$ cat src/rtl/tff_ctrl_pkg.sv
// Shared encodings for the T flip-flop counter controller:
// FSM state values plus direction and mode constants.
package tff_ctrl_pkg;

   typedef enum logic [1:0] {
      IDLE = 2'd0,
      LOAD = 2'd1,
      RUN  = 2'd2,
      DONE = 2'd3
   } state_t;

   localparam logic DIR_UP       = 1'b0;
   localparam logic DIR_DN       = 1'b1;
   localparam logic MODE_ONESHOT = 1'b0;
   localparam logic MODE_RELOAD  = 1'b1;

endpackage

$ cat src/rtl/tff_bank.sv
// Bank of WIDTH T flip-flops: bit gi flips on the rising edge when t[gi]=1.
// Asynchronous active-low clear to zero.
module tff_bank #(
   parameter int WIDTH = 8
) (
   input  logic             clk,
   input  logic             reset_n,
   input  logic [WIDTH-1:0] t,
   output logic [WIDTH-1:0] q
);

   genvar gi;
   generate
      for (gi = 0; gi < WIDTH; gi++) begin : g_tff
         always_ff @(posedge clk or negedge reset_n) begin
            if (!reset_n) q[gi] <= 1'b0;
            else if (t[gi]) q[gi] <= ~q[gi];
         end
      end
   endgenerate

endmodule

$ cat src/rtl/tff_count_ctrl.sv
// Sequences a T flip-flop bank as a programmable up/down counter running
// from a captured load value to a terminal value, one-shot or auto-reload.
module tff_count_ctrl
   import tff_ctrl_pkg::*;
#(
   parameter int WIDTH = 8
) (
   input  logic             clk,
   input  logic             reset_n,
   input  logic             start,
   input  logic             stop,
   input  logic             dir,
   input  logic             mode,
   input  logic [WIDTH-1:0] load_val,
   input  logic [WIDTH-1:0] term_val,
   output logic [WIDTH-1:0] count,
   output logic             busy,
   output logic             done,
   output logic             wrap
);

   state_t           state_reg, state_next;
   logic             dir_reg, mode_reg;
   logic [WIDTH-1:0] load_reg, term_reg;
   logic             wrap_reg, wrap_next;
   logic             capture;
   logic [WIDTH-1:0] t;
   logic [WIDTH-1:0] up_tog, dn_tog, step_tog, load_tog;

   // Carry/borrow chains: a bit toggles when every lower bit is 1 (up) or 0 (down).
   assign up_tog[0] = 1'b1;
   assign dn_tog[0] = 1'b1;
   genvar gi;
   generate
      for (gi = 1; gi < WIDTH; gi++) begin : g_chain
         assign up_tog[gi] = up_tog[gi-1] &  count[gi-1];
         assign dn_tog[gi] = dn_tog[gi-1] & ~count[gi-1];
      end
   endgenerate

   assign step_tog = (dir_reg == DIR_DN) ? dn_tog : up_tog;
   assign load_tog = count ^ load_reg;

   always_comb begin
      state_next = state_reg;
      t          = '0;
      wrap_next  = 1'b0;
      capture    = 1'b0;
      case (state_reg)
         IDLE: begin
            if (start && !stop) begin
               state_next = LOAD;
               capture    = 1'b1;
            end
         end
         LOAD: begin
            if (stop) begin
               state_next = IDLE;
            end else begin
               t          = load_tog;
               state_next = RUN;
            end
         end
         RUN: begin
            // stop outranks the terminal match, so no reload or done follows it
            if (stop) begin
               state_next = IDLE;
            end else if (count != term_reg) begin
               t = step_tog;
            end else if (mode_reg == MODE_RELOAD) begin
               t         = load_tog;
               wrap_next = 1'b1;
            end else begin
               state_next = DONE;
            end
         end
         DONE: state_next = IDLE;
         default: state_next = IDLE;
      endcase
   end

   always_ff @(posedge clk or negedge reset_n) begin
      if (!reset_n) begin
         state_reg <= IDLE;
         dir_reg   <= DIR_UP;
         mode_reg  <= MODE_ONESHOT;
         load_reg  <= '0;
         term_reg  <= '0;
         wrap_reg  <= 1'b0;
      end else begin
         state_reg <= state_next;
         wrap_reg  <= wrap_next;
         if (capture) begin
            dir_reg  <= dir;
            mode_reg <= mode;
            load_reg <= load_val;
            term_reg <= term_val;
         end
      end
   end

   tff_bank #(.WIDTH(WIDTH)) u_bank (
      .clk     (clk),
      .reset_n (reset_n),
      .t       (t),
      .q       (count)
   );

   assign busy = (state_reg == LOAD) || (state_reg == RUN);
   assign done = (state_reg == DONE);
   assign wrap = wrap_reg;

endmodule
$ cat config.mk
export PLATFORM = ihp-sg13g2
export DESIGN_NAME = tff_count_ctrl
export DESIGN_NICKNAME = d
export VERILOG_FILES = /design/src/rtl/tff_ctrl_pkg.sv /design/src/rtl/tff_bank.sv /design/src/rtl/tff_count_ctrl.sv
export SDC_FILE = /design/constraint.sdc
export NUM_CORES = 1
export LEC_CHECK = 0
export BUFFER_PORTS_ARGS = -buffer_cell sg13g2_buf_2
export CORE_ASPECT_RATIO = 1.4
export CORE_MARGIN = 20
export CORE_UTILIZATION = 40
export CTS_CLUSTER_SIZE = 8
export DETAILED_ROUTE_END_ITERATION = 8
export SYNTH_ARGS = -nofsm -noshare
export SYNTH_HDL_FRONTEND = slang
export SYNTH_HIERARCHICAL = 1
export SYNTH_SLANG_ARGS = --single-unit
$ cat constraint.sdc
create_clock -name clk -period 2 [get_ports clk]
set_input_delay 0.5 -clock clk [delete_from_list [all_inputs] [get_ports clk]]
set_output_delay 0.5 -clock clk [all_outputs]
set_load 0.05 [all_outputs]
==> reports/metrics.yaml, run 1 <==
layout:
  nNetsFinal: 214
  areaGrowthSynthToFinish_pct: 14.12
  instances_no_fill: 193
  seq_area_mm2: 0.001421
  nFillCells: 387
  drive_above_1_share: 0.2228
  final_cell_area_mm2: 0.003315
  post-route-util: 0.4905
  antenna_cells: 0
  multi_input_area_mm2: 0.001374
synthesis:
  yosysMostFrequentCell: "dfrbpq_1"
  avgSynthCellArea_um2: 20.03
  synth_area_mm2: 0.002905
  synth_top_area_frac: 0.4891
  syn_inst: 145
  synthesis.nets: 167
  synthTopCellsByCount: "dfrbpq_1 (29), xor2_1 (20), mux2_1 (18), nor2_1 (9), a21o_1 (8)"
  yosys_warnings: 4
  synth_flop_cell: "dfrbpq_1"
  synth_area_leaders: "dfrbpq_1 (49%), mux2_1 (11%), xor2_1 (10%)"
  yosys.area.top_type: "dfrbpq_1"
  yosys.cell_types.count: 26
  yosysSeqAreaShare: 0.4891
  synth-seq-cells: 29
setup_path:
  r2r_end: "u_bank/q[4]"
  reg2reg_from: "u_bank/q[5]"
  crit_type: "reg2reg"
  crit_path_end_kind: "register"
  critPathMaxStageDelay_ns: 0.31
  timing.critical_path.buf_inv: 1
  required_ns: 2.09
  cp_max_fo: 7
  r2r_cells: 6
  cp_slowest_cell: "nor4_2"
  path_delay_family: "simple AND/OR/NAND/NOR gates"
  worstSetupPathDepth: 6
  worst_setup_path_start_kind: "register"
  critical_path.cell_chain: "xor2_1 > nor4_2 > buf_1 > a221oi_1 > a21o_1 > xor2_1"
  critPathMostFrequentCell: "xor2_1"
  r2r_slack_ns: 0.61
  arrival_ns: 1.48
timing:
  final_hold_viol_count: 0
  fmax_mhz: 721.2
  setup_viol: 0
  drv_slew: 0
  fin_crit_ns: 1.387
  rsz0062_at_grt: "no"
  tightestPinTransition_ns: 0.3114
  setup_tns_ns: 0
  drv_fanout: 0
  clock_skew_ns: 0.003265
  slew_headroom: 0.8758
  finalCritPeriodShare: 0.6933
die:
  boundaryPins: 33
  fp.coreArea_mm2: 0.006759
  initial_core_util: 0.4298
  die_y_um: 140.8
  chipWidth_um: 112.0
  die-area_mm2: 0.01578
  tap_cells: 0
  rows: 25
pwr:
  cellPowerDensity_mw_per_mm2: 643.8
  leakage_nw: 234.1
  ir_worst_vdd_mv: 6.815
detailed_routing:
  num_vias: 1194
  ant_nets: 0
  wl_metal4_um: 246
  wl_metal2_um: 2768
  firstDrtPassIters: 4
  wire_per_inst_um: 26.84
  top_layer: "Metal4"
  drtIter0Drc: 47
  vias_per_cell: 6.187
  drt-total-wl_um: 5181
  route.detailed.drc: 0
  wl_metal3_um: 2167
clocking:
  cts_inserted_buffers: 9
  h-tree-depth: 3
  cts_sinks: 29
  insertion_delay_ns: 0.22
  root_buffer: "buf_4"
  postCtsSetupBuffers: 0
  post_cts_resized: 0
  cts-hold-fix-buffers: 0
  cts_tree: "done"
  cts.path.max_buffers: 2
  clkTransAtPathRegs_ns: 0.03
global_route:
  grt_pass1_wl_um: 8042
  grt_usage: 0.04975
  overflow: 0
  grt_max_degree: 9
  grt_pass1_vias: 1222
  antenna_found_initial: 0
place:
  place_inst: 181
  placed_area_mm2: 0.003168
  portBuffers: 32
  dp_hpwl_um: 4226
  place_congestion: 0.5058
min_path:
  holdPathEnd: "load_reg[5]"
  hp-class: "reg2reg"
  min-delay-start: "load_reg[5]"
  holdPathStages: 1
outcome:
  status: "finished clean"
flow_run:
  drv_cap: 0
==> cells in the final DEF, fill, tap and decap left out <==
master,Yosys,final
nor3_1,1,1
xnor2_1,6,6
buf_1,0,10
a21oi_1,1,1
nor4_2,2,2
and4_1,1,1
o21ai_1,1,1
inv_1,2,5
and2_1,7,7
buf_2,1,32
buf_4,3,9
nand2_1,6,6
a221oi_1,6,6
nand2b_1,1,1
xor2_1,20,20
and3_1,2,2
mux2_1,18,18
nor2b_1,6,6
nand3b_1,1,1
nor2_1,9,9
nand3_1,6,6
a21o_1,8,8
nand4_1,4,4
dfrbpq_1,29,29
a22oi_1,1,1
or3_1,1,1
==> how the worst max path moves through the flow <==
| stage | startpoint | endpoint | slack (ns) |
|---|---|---|---|
| 6_report | u_bank/q[5] | u_bank/q[4] | 0.61 |
| 5_1_grt | u_bank/q[5] | u_bank/q[4] | 0.52 |
| 4_1_cts | u_bank/q[5] | u_bank/q[3] | 0.61 |
| 3_5_place_dp | stop | load_reg[4] | 0.48 |
| 3_3_place_gp | stop | load_reg[0] | 0.51 |
| 2_1_floorplan | u_bank/q[3] | u_bank/q[1] | 0.68 |
==> stage by stage <==
stage | setup slack [ns] | power [W] | hold slack (ns)
global route | 0.5225 | 0.002235 | 0.3371
global placement | 0.5089 | 0.001828 | 0.3177
floorplan | 0.6832 | 0.001695 | 0.3072
CTS | 0.6125 | 0.002158 | 0.3286
detailed placement | 0.4795 | 0.001850 | 0.3187
finish | 0.6134 | 0.002134 | 0.3268
==> layout make-up <==
cell class / instances / share of cell area
timing repair buffer: 42 / 0.1095
multi-input combinational: 108 / 0.4143
clock buffer: 9 / 0.03941
inverter: 2 / 0.003284
sequential: 29 / 0.4286
clock inverter: 3 / 0.004926
==> power breakdown <==
| part | switching (W) | internal, W | total (W) |
|---|---|---|---|
| logic | 0.000378 | 0.000285 | 0.000662 |
| clock network | 0.000132 | 0.000168 | 0.000301 |
| registers | 0.000138 | 0.00103 | 0.00117 |
==> cell families (layout without fill, tap and decap cells) <==
family	Yosys count	count (layout)	share of synthesized area
xor gates and xnor gates	26	26	0.1299
muxes	18	18	0.1124
AOI/OAI and AO/OA	17	17	0.07494
DFF	29	29	0.4891
buffers and inverters	8	56	0.03810
and+or+nand+nor	47	47	0.1555
==> per-layer routing <==
metal / global-route usage / vias to the layer above
Metal2: 0.1290 / 530
Metal5: 0 / -
Metal3: 0.07434 / 36
Metal4: 0.003071 / 0
Metal1: - / 628
Note: power is estimated with default switching activity, not from simulation.
==> run 2: changes to the inputs <==
==> constraint.sdc (replaced) <==
create_clock -name clk -period 1.45 [get_ports clk]
set_input_delay 0.3625 -clock clk [delete_from_list [all_inputs] [get_ports clk]]
set_output_delay 0.3625 -clock clk [all_outputs]
set_load 0.05 [all_outputs]
==> run 2 against run 1 <==
  * Maximum frequency rose by 5.5%
  * Largest power group unchanged
  * Highest routed layer unchanged
  * Largest cell class unchanged
  * Power rose by 40%
  * Register-to-register slack got worse by 0.48 ns
  * Critical endpoint is now u_bank/q[5]
  * Combinational power rose by 51%
  * Routed wire length rose by 3.8%
==> reports/metrics.yaml, run 2 (synthesis results as in run 1) <==
min_path:
  min-delay-start: "load_reg[5]"
  holdPathStages: 1  # unchanged
  hp-class: "reg2reg"
  holdPathEnd: "load_reg[5]"
setup_path:
  r2r_slack_ns: 0.14  # -0.48 ns
  arrival_ns: 1.41  # -0.07 ns
  cp_slowest_cell: "dfrbpq_1"
  reg2reg_from: "u_bank/q[1]"
  r2r_end: "u_bank/q[5]"
  required_ns: 1.54  # -0.55 ns
  r2r_cells: 6  # unchanged
  crit_type: "reg2reg"
  critPathMostFrequentCell: "xor2_1"
  cp_max_fo: 6  # -1
  critical_path.cell_chain: "xor2_1 > nor4_2 > buf_1 > a221oi_1 > a21o_1 > xor2_1"
  crit_path_end_kind: "register"
  critPathMaxStageDelay_ns: 0.27  # -0.04 ns
  worst_setup_path_start_kind: "register"
detailed_routing:
  route.detailed.drc: 0  # unchanged
  vias_per_cell: 6.150  # -0.59%
  wl_metal4_um: 233  # -5.3%
  firstDrtPassIters: 4  # unchanged
  ant_nets: 0  # unchanged
  drt-total-wl_um: 5378  # +3.8%
  num_vias: 1230  # +3.0%
  drtIter0Drc: 93  # +98%
  wl_metal3_um: 2177  # +0.46%
  wire_per_inst_um: 26.89  # +0.17%
  wl_metal2_um: 2967  # +7.2%
clocking:
  cts_tree: "done"
  cts_inserted_buffers: 9  # unchanged
  cts.path.max_buffers: 2  # unchanged
  cts_sinks: 29  # unchanged
  clkTransAtPathRegs_ns: 0.04  # about the same
  root_buffer: "buf_4"
  postCtsSetupBuffers: 0  # unchanged
  insertion_delay_ns: 0.22  # about the same
  post_cts_resized: 0  # unchanged
  h-tree-depth: 3  # unchanged
  cts-hold-fix-buffers: 0  # unchanged
timing:
  clock_skew_ns: 0.004351  # +0.001086 ns
  setup_viol: 0  # unchanged
  drv_fanout: 0  # unchanged
  rsz0062_at_grt: "no"
  final_hold_viol_count: 0  # unchanged
  drv_slew: 0  # unchanged
  slew_headroom: 0.8859  # +0.01015
  fmax_mhz: 760.5  # +5.5%
  finalCritPeriodShare: 0.9068  # +0.2135
  setup_ws_ns: 0.1351  # -0.4783 ns
  fin_crit_ns: 1.315  # -0.07174 ns
  setup_tns_ns: 0  # unchanged
  tightestPinTransition_ns: 0.2860  # -0.02544 ns
layout:
  most-common-layout-cells: "buf_2 (33), dfrbpq_1 (29), xor2_1 (20)"
  nFillCells: 398  # +2.8%
  nNetsFinal: 221  # +3.3%
  areaGrowthSynthToFinish_pct: 15.93
  drive_above_1_share: 0.2200  # -0.002798
  antenna_cells: 0  # unchanged
  layout_commonest_cell: "buf_2"
  instances_no_fill: 200  # +3.6%
  final_cell_area_mm2: 0.003368  # +1.6%
global_route:
  grt_pass1_vias: 1294  # +5.9%
  grt_usage: 0.05180  # +0.002048
  overflow: 0  # unchanged
  antenna_found_initial: 0  # unchanged
  grt_pass1_wl_um: 8481  # +5.5%
  grt_max_degree: 9  # unchanged
place:
  portBuffers: 32  # unchanged
  place_congestion: 0.5037  # -0.42%
  place_ws_ns: 0.1007  # -0.3788 ns
  place_inst: 188  # +3.9%
  placed_area_mm2: 0.003221  # +1.7%
  dp_hpwl_um: 4343  # +2.8%
pwr:
  internal_power_w: 0.002072  # +39%
  cellPowerDensity_mw_per_mm2: 889.0  # +38%
  swShare: 0.3078  # +0.004179
  ir_worst_vdd_mv: 6.596  # -3.2%
  leakage_nw: 227.9  # -2.7%
  pwr-share-clk: 0.143  # +0.002
  pwr-share-comb: 0.333  # +0.023
  p_total_w: 0.002994  # +40%
  seq_power_share: 0.524  # -0.025
  switching_power_w: 0.0009213  # +42%
outcome:
  status: "finished clean"
die:
  die_y_um: 140.8  # unchanged
  boundaryPins: 33  # unchanged
  die-area_mm2: 0.01578  # unchanged
  tap_cells: 0  # unchanged
  rows: 25  # unchanged
  chipWidth_um: 112.0  # unchanged
  initial_core_util: 0.4298  # unchanged
  fp.coreArea_mm2: 0.006759  # unchanged
flow_run:
  drv_cap: 0  # unchanged
run 2: cell types whose count changed in the layout (fill, tap and decap cells not counted), sizes merged:
| cell | change |
|---|---|
| buf | +7 |
run 2: power groups by stage:
stage | sequential, W | clock [W] | combinational (W)
floorplan | 0.00174 | 0 | 0.000596
global placement | 0.00158 | 0 | 0.000969
detailed placement | 0.00158 | 0 | 0.000998
CTS | 0.00158 | 0.000438 | 0.00100
global route | 0.00160 | 0.000478 | 0.00107
finish | 0.00157 | 0.000429 | 0.000997
run 2: layout make-up:
type	instances	area (um2)	share of cell area
multi-input cells	108	1374	0.4079
repair buffers	49	415.5	0.1234
flip-flops and latches	29	1421	0.4219
clock buffers	9	130.6	0.03879
clock inverters	3	16.33	0.004849
inverters	2	10.89	0.003233
run 2: metrics by stage:
stage / util / hold WS, ns
final: 0.4983 / 0.3249
after global placement: 0.4765 / 0.3193
after CTS: 0.4983 / 0.3222
after global routing: 0.4983 / 0.3069
after detailed placement: 0.4765 / 0.3196
after floorplan: - / 0.3072
run 2: worst max-delay path by stage:
stage	to	startpoint	slack [ns]
after global routing	u_bank/q[5]	u_bank/q[1]	0.04
after detailed placement	u_bank/q[5]	stop	0.10
after floorplan	u_bank/q[1]	u_bank/q[3]	0.13
final	u_bank/q[5]	u_bank/q[1]	0.14
after CTS	u_bank/q[5]	u_bank/q[1]	0.14
after global placement	u_bank/q[7]	stop	0.17
run 2: per-layer routing:
metal   vias up  track usage  part of all wire
Metal5        -            0                 0
Metal4        0     0.001229             0.043
Metal3       41      0.07503              0.40
Metal2      544       0.1394              0.55
Metal1      645            -                 -
run 2: critical path: cells and delay by family (launching register included):
family                    cells  cell delay [ns]
AOI/OAI and AO/OA             2             0.27
DFF                           1             0.27
and+or+nand+nor               1             0.25
xor gates and xnor gates      2             0.23
buffers and inverters         1             0.18
==> run 3: changes to the inputs <==
--- a/config.mk
+++ b/config.mk
@@ -6,11 +6,11 @@
 export NUM_CORES = 1
 export LEC_CHECK = 0
 export BUFFER_PORTS_ARGS = -buffer_cell sg13g2_buf_2
-export CORE_ASPECT_RATIO = 1.4
 export CORE_MARGIN = 20
-export CORE_UTILIZATION = 40
+export CORE_UTILIZATION = 55
 export CTS_CLUSTER_SIZE = 8
 export DETAILED_ROUTE_END_ITERATION = 8
+export PLACE_DENSITY = 0.8
 export SYNTH_ARGS = -nofsm -noshare
 export SYNTH_HDL_FRONTEND = slang
 export SYNTH_HIERARCHICAL = 1
==> run 3 against run 2 <==
  * Non-clock buffer count up 1
  * Clock-buffer cell count is the same
  * Register-to-register slack hardly changed
  * Utilization grew 19 points
  * Worst hold slack improved by 0.0017 ns
  * Clock skew rose by 0.0014 ns
  * Routed wire length is 2.3% lower
  * Global-route usage increased by 1.1 points
  * Setup slack worse by 0.0031 ns
  * Die area down 20%
  * Largest cell class unchanged
==> reports/metrics.yaml, run 3 (synthesis results as in run 1) <==
clocking:
  clkTransAtPathRegs_ns: 0.04  # about the same
  cts.path.max_buffers: 2  # unchanged
  insertion_delay_ns: 0.22  # about the same
  post_cts_resized: 0  # unchanged
  cts_tree: "done"
  cts-hold-fix-buffers: 0  # unchanged
  h-tree-depth: 3  # unchanged
  cts_inserted_buffers: 9  # unchanged
  postCtsSetupBuffers: 0  # unchanged
  root_buffer: "buf_4"
  cts_sinks: 29  # unchanged
outcome:
  status: "finished clean"
setup_path:
  r2r_slack_ns: 0.13  # about the same
  r2r_end: "u_bank/q[6]"
  arrival_ns: 1.41  # about the same
  required_ns: 1.54  # about the same
  crit_path_end_kind: "register"
  worst_setup_path_start_kind: "register"
  r2r_cells: 6  # unchanged
  reg2reg_from: "u_bank/q[5]"
  cp_max_fo: 6  # unchanged
  crit_type: "reg2reg"
pwr:
  ir_worst_vdd_mv: 5.713  # -13%
  leakage_nw: 117.9  # -48%
  cellPowerDensity_mw_per_mm2: 884.9  # -0.45%
die:
  tap_cells: 0  # unchanged
  boundaryPins: 33  # unchanged
  die-area_mm2: 0.01270  # -20%
  initial_core_util: 0.5890  # +0.1592
  chipWidth_um: 112.7  # +0.58%
  die_y_um: 112.7  # -20%
  fp.coreArea_mm2: 0.004932  # -27%
  rows: 18  # -28%
layout:
  drive_above_1_share: 0.2139  # -0.006070
  layout_commonest_cell: "buf_2"
  most-common-layout-cells: "buf_2 (32), dfrbpq_1 (29), xor2_1 (20)"
  nNetsFinal: 222  # +0.45%
  areaGrowthSynthToFinish_pct: 16.11
  post-route-util: 0.6840  # +0.1857
  antenna_cells: 0  # unchanged
  nFillCells: 231  # -42%
detailed_routing:
  firstDrtPassIters: 4  # unchanged
  vias_per_cell: 6.035  # -1.9%
  drt-total-wl_um: 5256  # -2.3%
  ant_nets: 0  # unchanged
  num_vias: 1213  # -1.4%
  route.detailed.drc: 0  # unchanged
  drtIter0Drc: 92  # -1.1%
  wire_per_inst_um: 26.15  # -2.8%
timing:
  slew_headroom: 0.8687  # -0.01728
  fin_crit_ns: 1.318  # +0.003078 ns
  fmax_mhz: 758.8  # -0.23%
  final_hold_viol_count: 0  # unchanged
  setup_viol: 0  # unchanged
  tightestPinTransition_ns: 0.3293  # +0.04332 ns
  finalCritPeriodShare: 0.9089  # +0.002123
  drv_slew: 0  # unchanged
  rsz0062_at_grt: "no"
  setup_tns_ns: 0  # unchanged
  drv_fanout: 0  # unchanged
  clock_skew_ns: 0.005747  # +0.001395 ns
min_path:
  min-delay-start: "load_reg[3]"
  holdPathEnd: "load_reg[3]"
  holdPathStages: 1  # unchanged
  hp-class: "reg2reg"
place:
  portBuffers: 32  # unchanged
  place_congestion: 0.5082  # +0.89%
  dp_hpwl_um: 4267  # -1.7%
global_route:
  antenna_found_initial: 0  # unchanged
  grt_pass1_wl_um: 8395  # -1.0%
  grt_pass1_vias: 1282  # -0.93%
  overflow: 0  # unchanged
  grt_max_degree: 9  # unchanged
  grt_usage: 0.06257  # +0.01077
flow_run:
  drv_cap: 0  # unchanged
[run 3: changes by cell type in the layout (fill, tap and decap cells not counted)]
cell	change
buf_2	-1
buf_1	+2
[run 3: critical path: stages (launching register included)]
cell and delay [ns]:
dfrbpq_1 0.26, xor2_1 0.12, nor4_2 0.27, buf_1 0.19, a221oi_1 0.11, a21o_1 0.15
xor2_1 0.10
[run 3: where the power goes]
group | internal [W] | total, W | switching [W]
logic | 0.000413 | 0.000978 | 0.000565
clock network | 0.000232 | 0.000424 | 0.000191
registers | 0.00142 | 0.00158 | 0.000159
total | 0.00207 | 0.00298 | 0.000916
[run 3: layout make-up]
| type | count | area (um2) | share of cell area |
|---|---|---|---|
| clock inverters | 3 | 16.33 | 0.004841 |
| multi-input cells | 108 | 1374 | 0.4072 |
| inverters | 2 | 10.89 | 0.003228 |
| repair buffers | 50 | 420.9 | 0.1248 |
| flip-flops and latches | 29 | 1421 | 0.4212 |
| clock buffers | 9 | 130.6 | 0.03873 |
[run 3: how the worst max path moves through the flow]
stage | start | end | slack [ns] | cells after the start
floorplan | u_bank/q[3] | u_bank/q[1] | 0.13 | 7
global placement | stop | u_bank/q[7] | 0.16 | 6
detailed placement | stop | u_bank/q[6] | 0.12 | 6
CTS | u_bank/q[5] | u_bank/q[6] | 0.15 | 6
global route | u_bank/q[5] | u_bank/q[6] | 0.07 | 6
finish | u_bank/q[5] | u_bank/q[6] | 0.13 | 6
[run 3: stage by stage]
step | worst slack (ns) | std cells | instance area [um2] | hold WS [ns] | power [W]
floorplan | 0.1332 | 145 | 2905 | 0.3072 | 0.002338
global placement | 0.1631 | 189 | 3226 | 0.3127 | 0.002535
detailed placement | 0.1164 | 189 | 3226 | 0.3193 | 0.002578
CTS | 0.1473 | 201 | 3373 | 0.3289 | 0.003003
global route | 0.07363 | 201 | 3373 | 0.3192 | 0.003133
finish | 0.1320 | 201 | 3373 | 0.3267 | 0.002985
[run 3: per-layer routing]
metal | wire, um | part of all wire | track usage | up-vias
Metal3 | 2198 | 0.42 | 0.08994 | 31
Metal2 | 2928 | 0.56 | 0.1692 | 538
Metal5 | 0 | 0 | 0 | -
Metal1 | - | - | - | 644
Metal4 | 129 | 0.025 | 0.001928 | 0
